### src/rtl/four_input_or_pkg.sv
// ----------------------------------------------------------------------------
// four_input_or_pkg
// Shared constants for the four-input OR block and its lanes.
//   SRC_A..SRC_D   : per-lane source codes reported on src_q (a has top priority)
//   CNT_W_DEFAULT  : default width of the optional lane-0 activity counter
// ----------------------------------------------------------------------------
package four_input_or_pkg;

    localparam logic [1:0] SRC_A = 2'd0;
    localparam logic [1:0] SRC_B = 2'd1;
    localparam logic [1:0] SRC_C = 2'd2;
    localparam logic [1:0] SRC_D = 2'd3;

    localparam int CNT_W_DEFAULT = 16;

endpackage : four_input_or_pkg

### src/rtl/four_input_or_gate_a_or4_lane.sv
// ----------------------------------------------------------------------------
// or4_lane
// One lane of the four-input OR: combinational OR plus registered copy,
// rise/fall pulses and a priority code of the lowest-lettered active input.
// Ports:
//   clk, rst_n      : clock, asynchronous active-low reset
//   a, b, c, d      : lane inputs
//   e               : combinational a|b|c|d
//   e_q             : e delayed by one clock
//   e_rise, e_fall  : one-cycle registered edge pulses of e
//   src_q           : registered source code (SRC_A when e is 0)
// ----------------------------------------------------------------------------
module or4_lane
    import four_input_or_pkg::*;
(
    input  logic       clk,
    input  logic       rst_n,
    input  logic       a,
    input  logic       b,
    input  logic       c,
    input  logic       d,
    output logic       e,
    output logic       e_q,
    output logic       e_rise,
    output logic       e_fall,
    output logic [1:0] src_q
);

    logic       e_s;
    logic [1:0] src_s;
    logic       e_q_r;
    logic       e_rise_r;
    logic       e_fall_r;
    logic [1:0] src_q_r;

    // Lane OR; purely combinational so it is valid with the clock stopped or in reset.
    assign e_s = a | b | c | d;
    assign e   = e_s;

    // Fixed-priority encode a > b > c > d; an idle lane reports SRC_A (code 0).
    always_comb begin
        src_s = SRC_A;
        if (a) begin
            src_s = SRC_A;
        end else if (b) begin
            src_s = SRC_B;
        end else if (c) begin
            src_s = SRC_C;
        end else if (d) begin
            src_s = SRC_D;
        end else begin
            src_s = SRC_A;
        end
    end

    // Registered copy, edge pulses and source code. Comparing against e_q_r
    // means the first edge after reset sees a previous value of 0.
    always_ff @(posedge clk or negedge rst_n) begin
        if (!rst_n) begin
            e_q_r    <= 1'b0;
            e_rise_r <= 1'b0;
            e_fall_r <= 1'b0;
            src_q_r  <= SRC_A;
        end else begin
            e_q_r    <= e_s;
            e_rise_r <= e_s & ~e_q_r;
            e_fall_r <= ~e_s & e_q_r;
            src_q_r  <= src_s;
        end
    end

    assign e_q    = e_q_r;
    assign e_rise = e_rise_r;
    assign e_fall = e_fall_r;
    assign src_q  = src_q_r;

endmodule : or4_lane

### src/rtl/four_input_or_gate_a.sv
// ----------------------------------------------------------------------------
// four_input_or_gate_a
// Bitwise four-input OR across WIDTH independent lanes, used where several
// request/flag sources merge into one.
// Parameters:
//   WIDTH  : number of lanes
//   CNT_W  : activity counter width (only meaningful with the stats build)
// Ports:
//   clk, rst_n      : clock, asynchronous active-low reset
//   a, b, c, d      : lane inputs, lane i uses bit i
//   e               : combinational a|b|c|d
//   e_q             : e registered (1-cycle latency)
//   e_rise, e_fall  : registered one-cycle edge pulses per lane
//   src_q           : 2 bits per lane, lowest-lettered active input (a=0..d=3)
//   act_cnt         : saturating count of lane-0 e_rise pulses
// Build option: define FOUR_INPUT_OR_GATE_A_STATS_EN to add act_cnt and its
// counter; without it the port and counter do not exist.
// ----------------------------------------------------------------------------
module four_input_or_gate_a
    import four_input_or_pkg::*;
#(
    parameter int WIDTH = 1,
    parameter int CNT_W = CNT_W_DEFAULT
) (
    input  logic                 clk,
    input  logic                 rst_n,
    input  logic [WIDTH-1:0]     a,
    input  logic [WIDTH-1:0]     b,
    input  logic [WIDTH-1:0]     c,
    input  logic [WIDTH-1:0]     d,
    output logic [WIDTH-1:0]     e,
    output logic [WIDTH-1:0]     e_q,
    output logic [WIDTH-1:0]     e_rise,
    output logic [WIDTH-1:0]     e_fall,
    output logic [2*WIDTH-1:0]   src_q
`ifdef FOUR_INPUT_OR_GATE_A_STATS_EN
    ,
    output logic [CNT_W-1:0]     act_cnt
`endif
);

    // Reject a counter width that cannot hold any count.
    if (CNT_W < 1) begin : g_cnt_w_invalid
        $error("four_input_or_gate_a: CNT_W must be at least 1");
    end

    for (genvar i = 0; i < WIDTH; i++) begin : g_lane
        or4_lane u_lane (
            .clk    (clk),
            .rst_n  (rst_n),
            .a      (a[i]),
            .b      (b[i]),
            .c      (c[i]),
            .d      (d[i]),
            .e      (e[i]),
            .e_q    (e_q[i]),
            .e_rise (e_rise[i]),
            .e_fall (e_fall[i]),
            .src_q  (src_q[2*i+1:2*i])
        );
    end

`ifdef FOUR_INPUT_OR_GATE_A_STATS_EN
    logic [CNT_W-1:0] act_cnt_r;

    // Count lane-0 rise pulses, holding at all-ones instead of wrapping.
    always_ff @(posedge clk or negedge rst_n) begin
        if (!rst_n) begin
            act_cnt_r <= '0;
        end else if (e_rise[0] && (act_cnt_r != {CNT_W{1'b1}})) begin
            act_cnt_r <= act_cnt_r + CNT_W'(1);
        end else begin
            act_cnt_r <= act_cnt_r;
        end
    end

    assign act_cnt = act_cnt_r;
`endif

endmodule : four_input_or_gate_a

### config.mk
export PLATFORM = ihp-sg13g2
export DESIGN_NAME = four_input_or_gate_a
export DESIGN_NICKNAME = d
export VERILOG_FILES = /design/src/rtl/four_input_or_pkg.sv /design/src/rtl/four_input_or_gate_a_or4_lane.sv /design/src/rtl/four_input_or_gate_a.sv
export SDC_FILE = /design/constraint.sdc
export NUM_CORES = 1
export LEC_CHECK = 0
export ABC_AREA = 0
export BUFFER_PORTS_ARGS = -buffer_cell sg13g2_buf_4
export CORE_AREA = 22 22 85 88
export CTS_BUF_LIST = sg13g2_buf_4 sg13g2_buf_8 sg13g2_buf_16
export DETAILED_ROUTE_END_ITERATION = 7
export DIE_AREA = 0 0 107 110
export SLEW_MARGIN = 30
export SYNTH_ARGS = -nofsm -noshare
export SYNTH_HDL_FRONTEND = slang
export SYNTH_SLANG_ARGS = --single-unit
### constraint.sdc
create_clock -name clk -period 0.8 [get_ports clk]
set_input_delay 0.24 -clock clk [delete_from_list [all_inputs] [get_ports clk]]
set_output_delay 0.24 -clock clk [all_outputs]
set_load 0.01 [all_outputs]
-- After elaboration in Yosys (flattened, before gate mapping)
Cells that the tools add are included.
- bits in registers: 5
- latch bits: 0
- bits in writable memories: 0
- ROM bits: 0
- bits of input ports: 6
- output and inout bits: 6
- word-level logic and storage cells: 15
- memories: 0
- add/sub/neg operators: 0
- multipliers: 0
- div/mod/pow operators: 0
- order comparisons: 0
- equal/unequal tests: 0
- shift-type cells: 0
- muxes and demuxes: 4
- bitwise operators: 7
- reduce and logical (&&, ||, !) cells: 0
- operators by type and width (kind ; count):
    $mux 2 ; 4
    $or 1x1->1 ; 3
    $and 1x1->1 ; 2
    $not 1->1 ; 2

-- Logic depth before layout (Yosys ltp)
Gate-level depths: netlist (run 1).
- depth after elaboration: 5
- mapped depth: 2

-- Worst setup path before layout (run 1)
Ideal clock, no wire load.
- kind: input -> output
- start point: input port a
- end point: output port e
- arrival: 0.476 ns
- setup slack: 0.084 ns
- stages on the path: 2
- buffers on the path: 0
- cells stage by stage: nor4_2 inv_1
- cells in the longest elaborated chain, start to end: 3
- RTL lines (item ; RTL line ; RTL):
    start, declared ; four_input_or_gate_a.sv:27 ; input logic [WIDTH-1:0] a,
    $or 1x1->1 (3 in a row) ; four_input_or_gate_a_or4_lane.sv:37 ; assign e_s = a | b | c | d;
    end, declared ; four_input_or_gate_a.sv:31 ; output logic [WIDTH-1:0] e,
Every way passes these cells.

-- Final worst setup path (run 1)
Ends and elaborated chain as after synthesis.

==> run metrics, run 1 <==
largest net degree at the start of global routing 6; final wirelength 911 µm; YS warnings 1; die width 107 µm; DRT Pass-1 Iters 2; worst slew pin tran 0.150 ns; first-pass GRT wire length 1.32 mm; Skew-Pair Late Insertion Delay 0.16 ns; Slew headroom 0.940; Synth area leader dfrbpq_1; grt ovf 0; Netlist cell types 8; Die ar. 11800 µm²; antenna violations before repair 0; I/O Pins 12; Nets 45; hold crit path type in2reg; part of the cycle the worst path needs 1.07; fill cell count 302; initial DRC count 2; Post-Synthesis Cell Area 328 µm²; Synth area leaders dfrbpq_1 (75%), nor4_2 (6.6%), nor2_1 (4.4%); hold path startpoint a; fin util 0.162; CP endpoint kind output port; vias in the first global route 195; sequential fraction of the synthesis area 0.746; detailed-route via count 170; R2R setup slack 0.40 ns; Worst-path clk slew 0.03 ns; final setup skew 0.0000883 ns; area of the core 4040 µm²; Crit path arrival time 0.61 ns; vias per cell 4.47; Port-buffer cells 11; Root Buffer buf_4; Top FF cell, synth dfrbpq_1; share of layout cells above drive strength 1 0.447; Syn-to-layout area delta 99.4%; WHS 0.268 ns; PD cells 933 nW/µm²; RD Place Congestion 0.522; FMAX 1.17 GHz; final routed DRC violation total 0; antenna cells 0; MaxCap Viol Count 0; Tmin final 0.855 ns; Row Count 17; LEAKAGE 216 nW; worst slack, placed -0.0861 ns; Starting Density 0.0813; CTS H-tree lvls 1; CP Launch Type input pin; Tapcells 0; most common cell in the netlist dfrbpq_1; setup slack after layout -0.0545 ns; Setup CP Type in2out; Worst EP required 0.56 ns; CTS Buf Count 3; top cells by count, synth dfrbpq_1 (5), inv_1 (2), nor2_1 (2); failing checks negative setup slack; VDD IR max 4920 µV; flops & latches, synth 5; Hold Vio Cnt, Final 0; Synth top area share 0.746; die height 110 µm; RSZ-0062 raised after global routing yes; Pins Over Slew Limit 0; clock sinks 5; worst r2r dst g_lane[0].u_lane.e_fall; WHS Endpoint g_lane[0].u_lane.src_q[0]; GRT Overall Usage 0.0122; DRT antenna net count 0; Final Setup Violations 1; area of the multi-input gates 72.6 µm²; Critical Path Fanout Max 2; synthesized instance count 14; Mean Syn Cell Area 23.5 µm²; max-fanout violation count 0; TritonCTS clock tree built; status finished, violations left; clk buf depth 2; Hold Path Cell Cnt 3; Reg2Reg Depth 1; Critical R2R Launch g_lane[0].u_lane.e_q; post-DP HPWL 697 µm; routed len/inst 24.0 µm; Mapped Nets 20; TNS Setup -0.0545 ns; register area 245 µm²
==> placed cells by master, fill, tap and decap left out, drive strengths merged <==
master,n
and2,1
inv,3
nor2,2
nand2b,1
nor3,1
a21oi,1
buf,23
dfrbpq,5
nor4,1
==> sequential cells by signal, indices dropped and copies added (netlist names) <==
| register | cells |
|---|---|
| g_lane.u_lane.e_fall | 1 |
| g_lane.u_lane.e_q | 1 |
| g_lane.u_lane.src_q | 2 |
| g_lane.u_lane.e_rise | 1 |
==> layer usage <==
metal,up-vias,wire [µm],share of wire,GRT usage
Metal4,0,0,0,0
Metal3,0,585,0.64,0.0274
Metal1,98,-,-,-
Metal5,-,0,0,0
Metal2,72,325,0.36,0.0204
==> timing repair <==
item | 4_1_cts | 5_1_grt
pin swaps | 1 | 1
hold buffers | 0 | 0
endpoints found under the setup margin | 1 | 1
setup buffers | 2 | 1
resized for setup | 0 | 6
==> per-stage QoR <==
step | area, µm² | power [mW] | instances
after floorplan | 328 | 0.355 | 14
after global placement | 532 | 0.393 | 31
after detailed placement | 532 | 0.394 | 31
after CTS | 595 | 0.607 | 37
after global routing | 655 | 0.631 | 38
final | 655 | 0.611 | 38
==> final cells by class <==
cell class / count / share of cell area
clock buffer: 3 / 0.0665
clock inverter: 1 / 0.00831
inverter: 2 / 0.0194
multi-input combinational: 7 / 0.111
sequential: 5 / 0.374
timing repair buffer: 20 / 0.421
==> cell families after synthesis <==
| logic type | synth area share |
|---|---|
| AOI/OAI and AO/OA | 0.0276 |
| and+or+nand+nor | 0.193 |
| buffers and inverters | 0.0331 |
| DFF | 0.746 |
==> how the worst max path moves through the flow <==
stage	start	end	slack, ns	cells after the start
2_1_floorplan	a	e	0.08	2
3_3_place_gp	a	e	-0.04	4
3_5_place_dp	a	e	-0.09	4
4_1_cts	c	e	-0.04	4
5_1_grt	a	e	-0.09	4
6_report	a	e	-0.05	4
==> critical path, cell delays in order <==
cell    delay [ns]
buf_16        0.06
nor4_2        0.17
inv_2         0.06
buf_8         0.08
==> power breakdown <==
group          internal, mW  switching [mW]
Sequential            0.342         0.00201
Combinational        0.0400          0.0193
Clock                 0.140          0.0670
Total                 0.522          0.0883
Power figures use the tool's default switching activity.
==> inputs of run 2 (changes only) <==
Clock period 0.8 ns to 1 ns, I/O delays scaled along.
==> run metrics, run 2 (synthesized netlist as in run 1, its figures left out) <==
GRT Overall Usage 0.0124 (was 0.0122); worst-path cell chain buf_4 > nor4_2 > inv_1 > buf_4 (was buf_16 > nor4_2 > inv_2 > buf_8); commonest non-fill, non-tap cells in the layout buf_4 (14), dfrbpq_1 (5), inv_1 (3), buf_1 (3), nor2_1 (2) (was buf_4 (11), buf_1 (8), dfrbpq_1 (5)); final instance area 559 µm² (was 655 µm²); most frequent CP cell buf_4; Crit path arrival time 0.66 ns (was 0.61 ns); TritonCTS clock tree built (unchanged); hold crit path type reg2reg (was in2reg); CP Launch Type input pin (unchanged); Skew-Pair Late Insertion Delay 0.16 ns (about the same); commonest non-fill, non-tap cell in the layout buf_4 (unchanged); post-DP HPWL 770 µm (was 697 µm); Syn-to-layout area delta 70.2% (was 99.4%); part of the cycle the worst path needs 0.959; DP Area 495 µm² (was 532 µm²); TNS Setup 0 ns (was -0.0545 ns); CP endpoint kind output port (unchanged); Final Setup Violations 0 (was 1); max-fanout violation count 0 (unchanged); status finished, final reports clean (was finished, violations left); register area 245 µm² (unchanged); Slew headroom 0.956 (was 0.940); Hold-fix buffers, CTS 0 (unchanged); Metal3 wire length 604 µm (was 585 µm); Port-buffer cells 11 (unchanged); FMAX 1.04 GHz; final routed DRC violation total 0 (unchanged); die width 107 µm (unchanged); Pins Over Slew Limit 0 (unchanged); Setup CP Type in2out (unchanged); Hold Vio Cnt, Final 0 (unchanged); clk buf depth 2 (unchanged); final setup skew 0.000252 ns (was 0.0000883 ns); LEAKAGE 218 nW (was 216 nW); Tapcells 0 (unchanged); Critical Path Fanout Max 3 (was 2); CP delay by family, top buffers and inverters (unchanged); Tmin final 0.959 ns; Worst path slowest cell nor4_2 (unchanged); wire length on Metal4 0 µm (unchanged); initial DRC count 4 (was 2); RSZ-0062 raised after global routing no (was yes); antenna violations before repair 0 (unchanged); clock sinks 5 (unchanged); CTS Buf Count 3 (unchanged); antenna cells 0 (unchanged); RD Place Congestion 0.522 (about the same); internal power 0.407 mW (was 0.522 mW); vias in the first global route 179 (was 195); DRT Pass-1 Iters 2 (unchanged); buffers and inverters on the worst path 3 (unchanged); switching portion of total power 0.146 (was 0.145); Seq pwr share 0.578 (was 0.564); vias per cell 4.91 (was 4.47); largest net degree at the start of global routing 6 (unchanged); delay of the slowest critical-path stage 0.14 ns (was 0.17 ns); Starting Density 0.0813 (unchanged); grt ovf 0 (unchanged); P_sw 0.0694 mW (was 0.0883 mW); Clk pwr share 0.347 (was 0.339); VDD IR max 450 µV (was 4920 µV); Worst-path clk slew 0.03 ns (about the same); Largest register FFs 2 (unchanged); worst slew pin tran 0.112 ns (was 0.150 ns); Root Buffer buf_4 (unchanged); PD cells 852 nW/µm² (was 933 nW/µm²); Nets 39 (was 45); CTS H-tree lvls 1 (unchanged); DRT antenna net count 0 (unchanged); I/O Pins 12 (unchanged); Metal2 Wirelength 303 µm (was 325 µm); MaxCap Viol Count 0 (unchanged); detailed-route via count 157 (was 170); routed len/inst 28.3 µm (was 24.0 µm); Row Count 17 (unchanged); area of the multi-input gates 72.6 µm² (unchanged); Gate power share 0.074 (was 0.097); final wirelength 907 µm (was 911 µm); share of layout cells above drive strength 1 0.469 (was 0.447); die height 110 µm (unchanged); first-pass GRT wire length 1.30 mm (was 1.32 mm); fill cell count 316 (was 302); Die ar. 11800 µm² (unchanged); area of the core 4040 µm² (unchanged); Worst EP required 0.70 ns (was 0.56 ns)
[run 2: worst paths after layout]
| check | from | to | slack (ns) | depth (start not counted) |
|---|---|---|---|---|
| max in group asynchronous | rst_n | g_lane[0].u_lane.e_rise | 0.64 | 1 |
| max | c | e | 0.04 | 4 |
| min | g_lane[0].u_lane.e_q | g_lane[0].u_lane.e_rise | 0.28 | 1 |
| min reg2reg | g_lane[0].u_lane.e_q | g_lane[0].u_lane.e_rise | 0.28 | 1 |
| max reg2reg | g_lane[0].u_lane.e_q | g_lane[0].u_lane.e_fall | 0.59 | 1 |
| min in group asynchronous | rst_n | g_lane[0].u_lane.src_q[0] | 0.34 | 1 |
[run 2: metal layers]
metal / up-vias / GRT usage / part of all wire
Metal5: - / 0 / 0
Metal4: 0 / 0 / 0
Metal3: 0 / 0.0303 / 0.67
Metal2: 72 / 0.0176 / 0.33
Metal1: 85 / - / -
[run 2: timing repair]
| action | 4_1_cts | 5_1_grt |
|---|---|---|
| endpoints found under the setup margin | 0 | 1 |
| setup buffers | 0 | 2 |
| gates resized for setup | 0 | 0 |
[run 2: area by class of cell]
type | instances | area share
inverter | 2 | 0.0195
clock inverter | 1 | 0.00974
clock buffer | 3 | 0.0779
multi-input combinational | 7 | 0.130
timing repair buffer | 14 | 0.325
sequential | 5 | 0.438
[run 2: per-stage QoR]
stage          instances  utilization  hold slack [ns]  setup slack (ns)  power [mW]
4_1_cts               30        0.135            0.281            0.0212       0.482
6_report              32        0.138            0.279            0.0405       0.476
3_5_place_dp          26        0.123            0.269            0.0214       0.313
5_1_grt               32        0.138            0.296            0.0155       0.497
2_1_floorplan         14            -            0.275             0.164       0.284
3_3_place_gp          26        0.123            0.267            0.0568       0.311
[run 2: power groups by stage]
stage | Sequential (mW) | Combinational [mW] | Clock [mW]
6_report | 0.276 | 0.0353 | 0.165
5_1_grt | 0.276 | 0.0393 | 0.182
4_1_cts | 0.275 | 0.0358 | 0.171
3_5_place_dp | 0.278 | 0.0356 | 0
3_3_place_gp | 0.278 | 0.0335 | 0
2_1_floorplan | 0.279 | 0.00472 | 0
==> inputs of run 3 (changes only) <==
--- a/config.mk
+++ b/config.mk
@@ -7,9 +7,9 @@
 export LEC_CHECK = 0
 export ABC_AREA = 0
-export BUFFER_PORTS_ARGS = -buffer_cell sg13g2_buf_4
 export CORE_AREA = 22 22 85 88
 export CTS_BUF_LIST = sg13g2_buf_4 sg13g2_buf_8 sg13g2_buf_16
 export DETAILED_ROUTE_END_ITERATION = 7
 export DIE_AREA = 0 0 107 110
+export DONT_BUFFER_PORTS = 1
 export SLEW_MARGIN = 30
 export SYNTH_ARGS = -nofsm -noshare
==> constraint.sdc (replaced) <==
create_clock -name clk -period 1 [get_ports clk]
set_input_delay 0.15 -clock clk [delete_from_list [all_inputs] [get_ports clk]]
set_output_delay 0.15 -clock clk [all_outputs]
set_load 0.01 [all_outputs]
==> run metrics, run 3 (synthesized netlist as in run 1, its figures left out) <==
register area 245 µm² (unchanged); die height 110 µm (unchanged); Die ar. 11800 µm² (unchanged); VDD IR max 1260 µV (was 450 µV); Metal2 Wirelength 170 µm (was 303 µm); RSZ-0062 raised after global routing no (unchanged); Metal3 wire length 554 µm (was 604 µm); final routed DRC violation total 0 (unchanged); area of the core 4040 µm² (unchanged); Row Count 17 (unchanged); Post-CTS Resized 0 (unchanged); wire length on Metal4 0 µm (unchanged); max-fanout violation count 0 (unchanged); commonest non-fill, non-tap cells in the layout dfrbpq_1 (5), inv_1 (3), buf_4 (3), nor2_1 (2) (was buf_4 (14), dfrbpq_1 (5), inv_1 (3), buf_1 (3), nor2_1 (2)); Gate power share 0.014 (was 0.074); Tmin final 0.611 ns (was 0.959 ns); worst slew pin tran 0.165 ns (was 0.112 ns); GRT Overall Usage 0.0101 (was 0.0124); P_sw 0.0586 mW (was 0.0694 mW); Worst EP required 0.85 ns (was 0.70 ns); RD Place Congestion 0.524 (was 0.522); Syn-to-layout area delta 14.9% (was 70.2%); largest net degree at the start of global routing 6 (unchanged); buffers and inverters on the worst path 1 (was 3); part of the cycle the worst path needs 0.611 (was 0.959); CP Launch Type input pin (unchanged); TritonCTS clock tree built (unchanged); Port-buffer cells 0 (was 11); Seq pwr share 0.621 (was 0.578); Starting Density 0.0813 (unchanged); grt ovf 0 (unchanged); Tapcells 0 (unchanged); Hold Vio Cnt, Final 0 (unchanged); initial DRC count 0 (was 4); vias in the first global route 122 (was 179); postcts setup bufs 0 (unchanged); Clk pwr share 0.365 (was 0.347); Cells after DPL 14 (was 26); clock sinks 5 (unchanged); worst-path cell chain nor4_2 > inv_1 (was buf_4 > nor4_2 > inv_1 > buf_4); I/O Pins 12 (unchanged); antenna cells 0 (unchanged); CP endpoint kind output port (unchanged); CP delay by family, top simple AND/OR/NAND/NOR gates (was buffers and inverters); Largest register FFs 2 (unchanged); antenna violations before repair 0 (unchanged); switching portion of total power 0.131 (was 0.146); Slew headroom 0.934 (was 0.956); Critical Path Fanout Max 3 (unchanged); routed len/inst 40.2 µm (was 28.3 µm); share of layout cells above drive strength 1 0.222 (was 0.469); DRT Pass-1 Iters 1 (was 2); Worst path slowest cell nor4_2 (unchanged); Pins Over Slew Limit 0 (unchanged); Setup CP Type in2out (unchanged); CTS Buf Count 3 (unchanged); WHS 0.0596 ns (was 0.279 ns); clk buf depth 2 (unchanged); vias per cell 5.78 (was 4.91); Final Setup Violations 0 (unchanged); CTS H-tree lvls 1 (unchanged); fin cells 18 (was 32); delay of the slowest critical-path stage 0.18 ns (was 0.14 ns); hold crit path type in2reg (was reg2reg); Worst-path clk slew 0.03 ns (about the same); LEAKAGE 228 nW (was 218 nW); fill cell count 316 (unchanged); internal power 0.389 mW (was 0.407 mW); FMAX 1.64 GHz (was 1.04 GHz); TNS Setup 0 ns (unchanged); status finished, final reports clean (unchanged); worst slack, placed 0.341 ns (was 0.0214 ns); MaxCap Viol Count 0 (unchanged); area of the multi-input gates 72.6 µm² (unchanged); DRT antenna net count 0 (unchanged); setup slack after layout 0.389 ns (was 0.0405 ns); Nets 25 (was 39); final setup skew 0.0000664 ns (was 0.000252 ns); Crit path arrival time 0.46 ns (was 0.66 ns); die width 107 µm (unchanged); first-pass GRT wire length 986 µm (was 1.30 mm); final wirelength 724 µm (was 907 µm); Skew-Pair Late Insertion Delay 0.15 ns (was 0.16 ns); Root Buffer buf_4 (unchanged); Hold-fix buffers, CTS 0 (unchanged); detailed-route via count 104 (was 157); commonest non-fill, non-tap cell in the layout dfrbpq_1 (was buf_4); PD cells 1190 nW/µm² (was 852 nW/µm²)
[run 3: changes by cell type in the layout (fill, tap and decap cells not counted), sizes merged]
cell  delta
buf     -14
[run 3: final timing paths]
| check | from | to | slack [ns] | cells after the start |
|---|---|---|---|---|
| min reg2reg | g_lane[0].u_lane.e_q | g_lane[0].u_lane.e_rise | 0.31 | 1 |
| min in group asynchronous | rst_n | g_lane[0].u_lane.e_fall | 0.09 | 0 |
| max | a | e | 0.39 | 2 |
| max in group asynchronous | rst_n | g_lane[0].u_lane.e_q | 0.89 | 0 |
| max reg2reg | g_lane[0].u_lane.e_q | g_lane[0].u_lane.e_fall | 0.57 | 1 |
| min | a | g_lane[0].u_lane.src_q[0] | 0.06 | 1 |
[run 3: power groups by stage]
| stage | combinational [mW] | clock (mW) | sequential, mW |
|---|---|---|---|
| after floorplan | 0.00472 | 0 | 0.279 |
| after global placement | 0.00665 | 0 | 0.280 |
| after detailed placement | 0.00666 | 0 | 0.281 |
| after CTS | 0.00669 | 0.168 | 0.279 |
| after global routing | 0.00771 | 0.181 | 0.279 |
| final | 0.00648 | 0.163 | 0.278 |
[run 3: area by class of cell]
class	instances	share of cell area
multi-input cells	7	0.192
clock buffers	3	0.115
clock inverters	1	0.0144
flip-flops and latches	5	0.649
inverters	2	0.0288
[run 3: through the flow]
stage | cell area (µm²) | power (mW) | utilization
after floorplan | 328 | 0.284 | -
after global placement | 328 | 0.287 | 0.0813
after detailed placement | 328 | 0.287 | 0.0813
after CTS | 377 | 0.453 | 0.0934
after global routing | 377 | 0.468 | 0.0934
final | 377 | 0.448 | 0.0934
[run 3: routing by layer]
metal / up-vias / track usage / part of all wire
Metal1: 56 / - / -
Metal2: 48 / 0.0123 / 0.23
Metal3: 0 / 0.0261 / 0.77
Metal5: - / 0 / 0
Metal4: 0 / 0 / 0
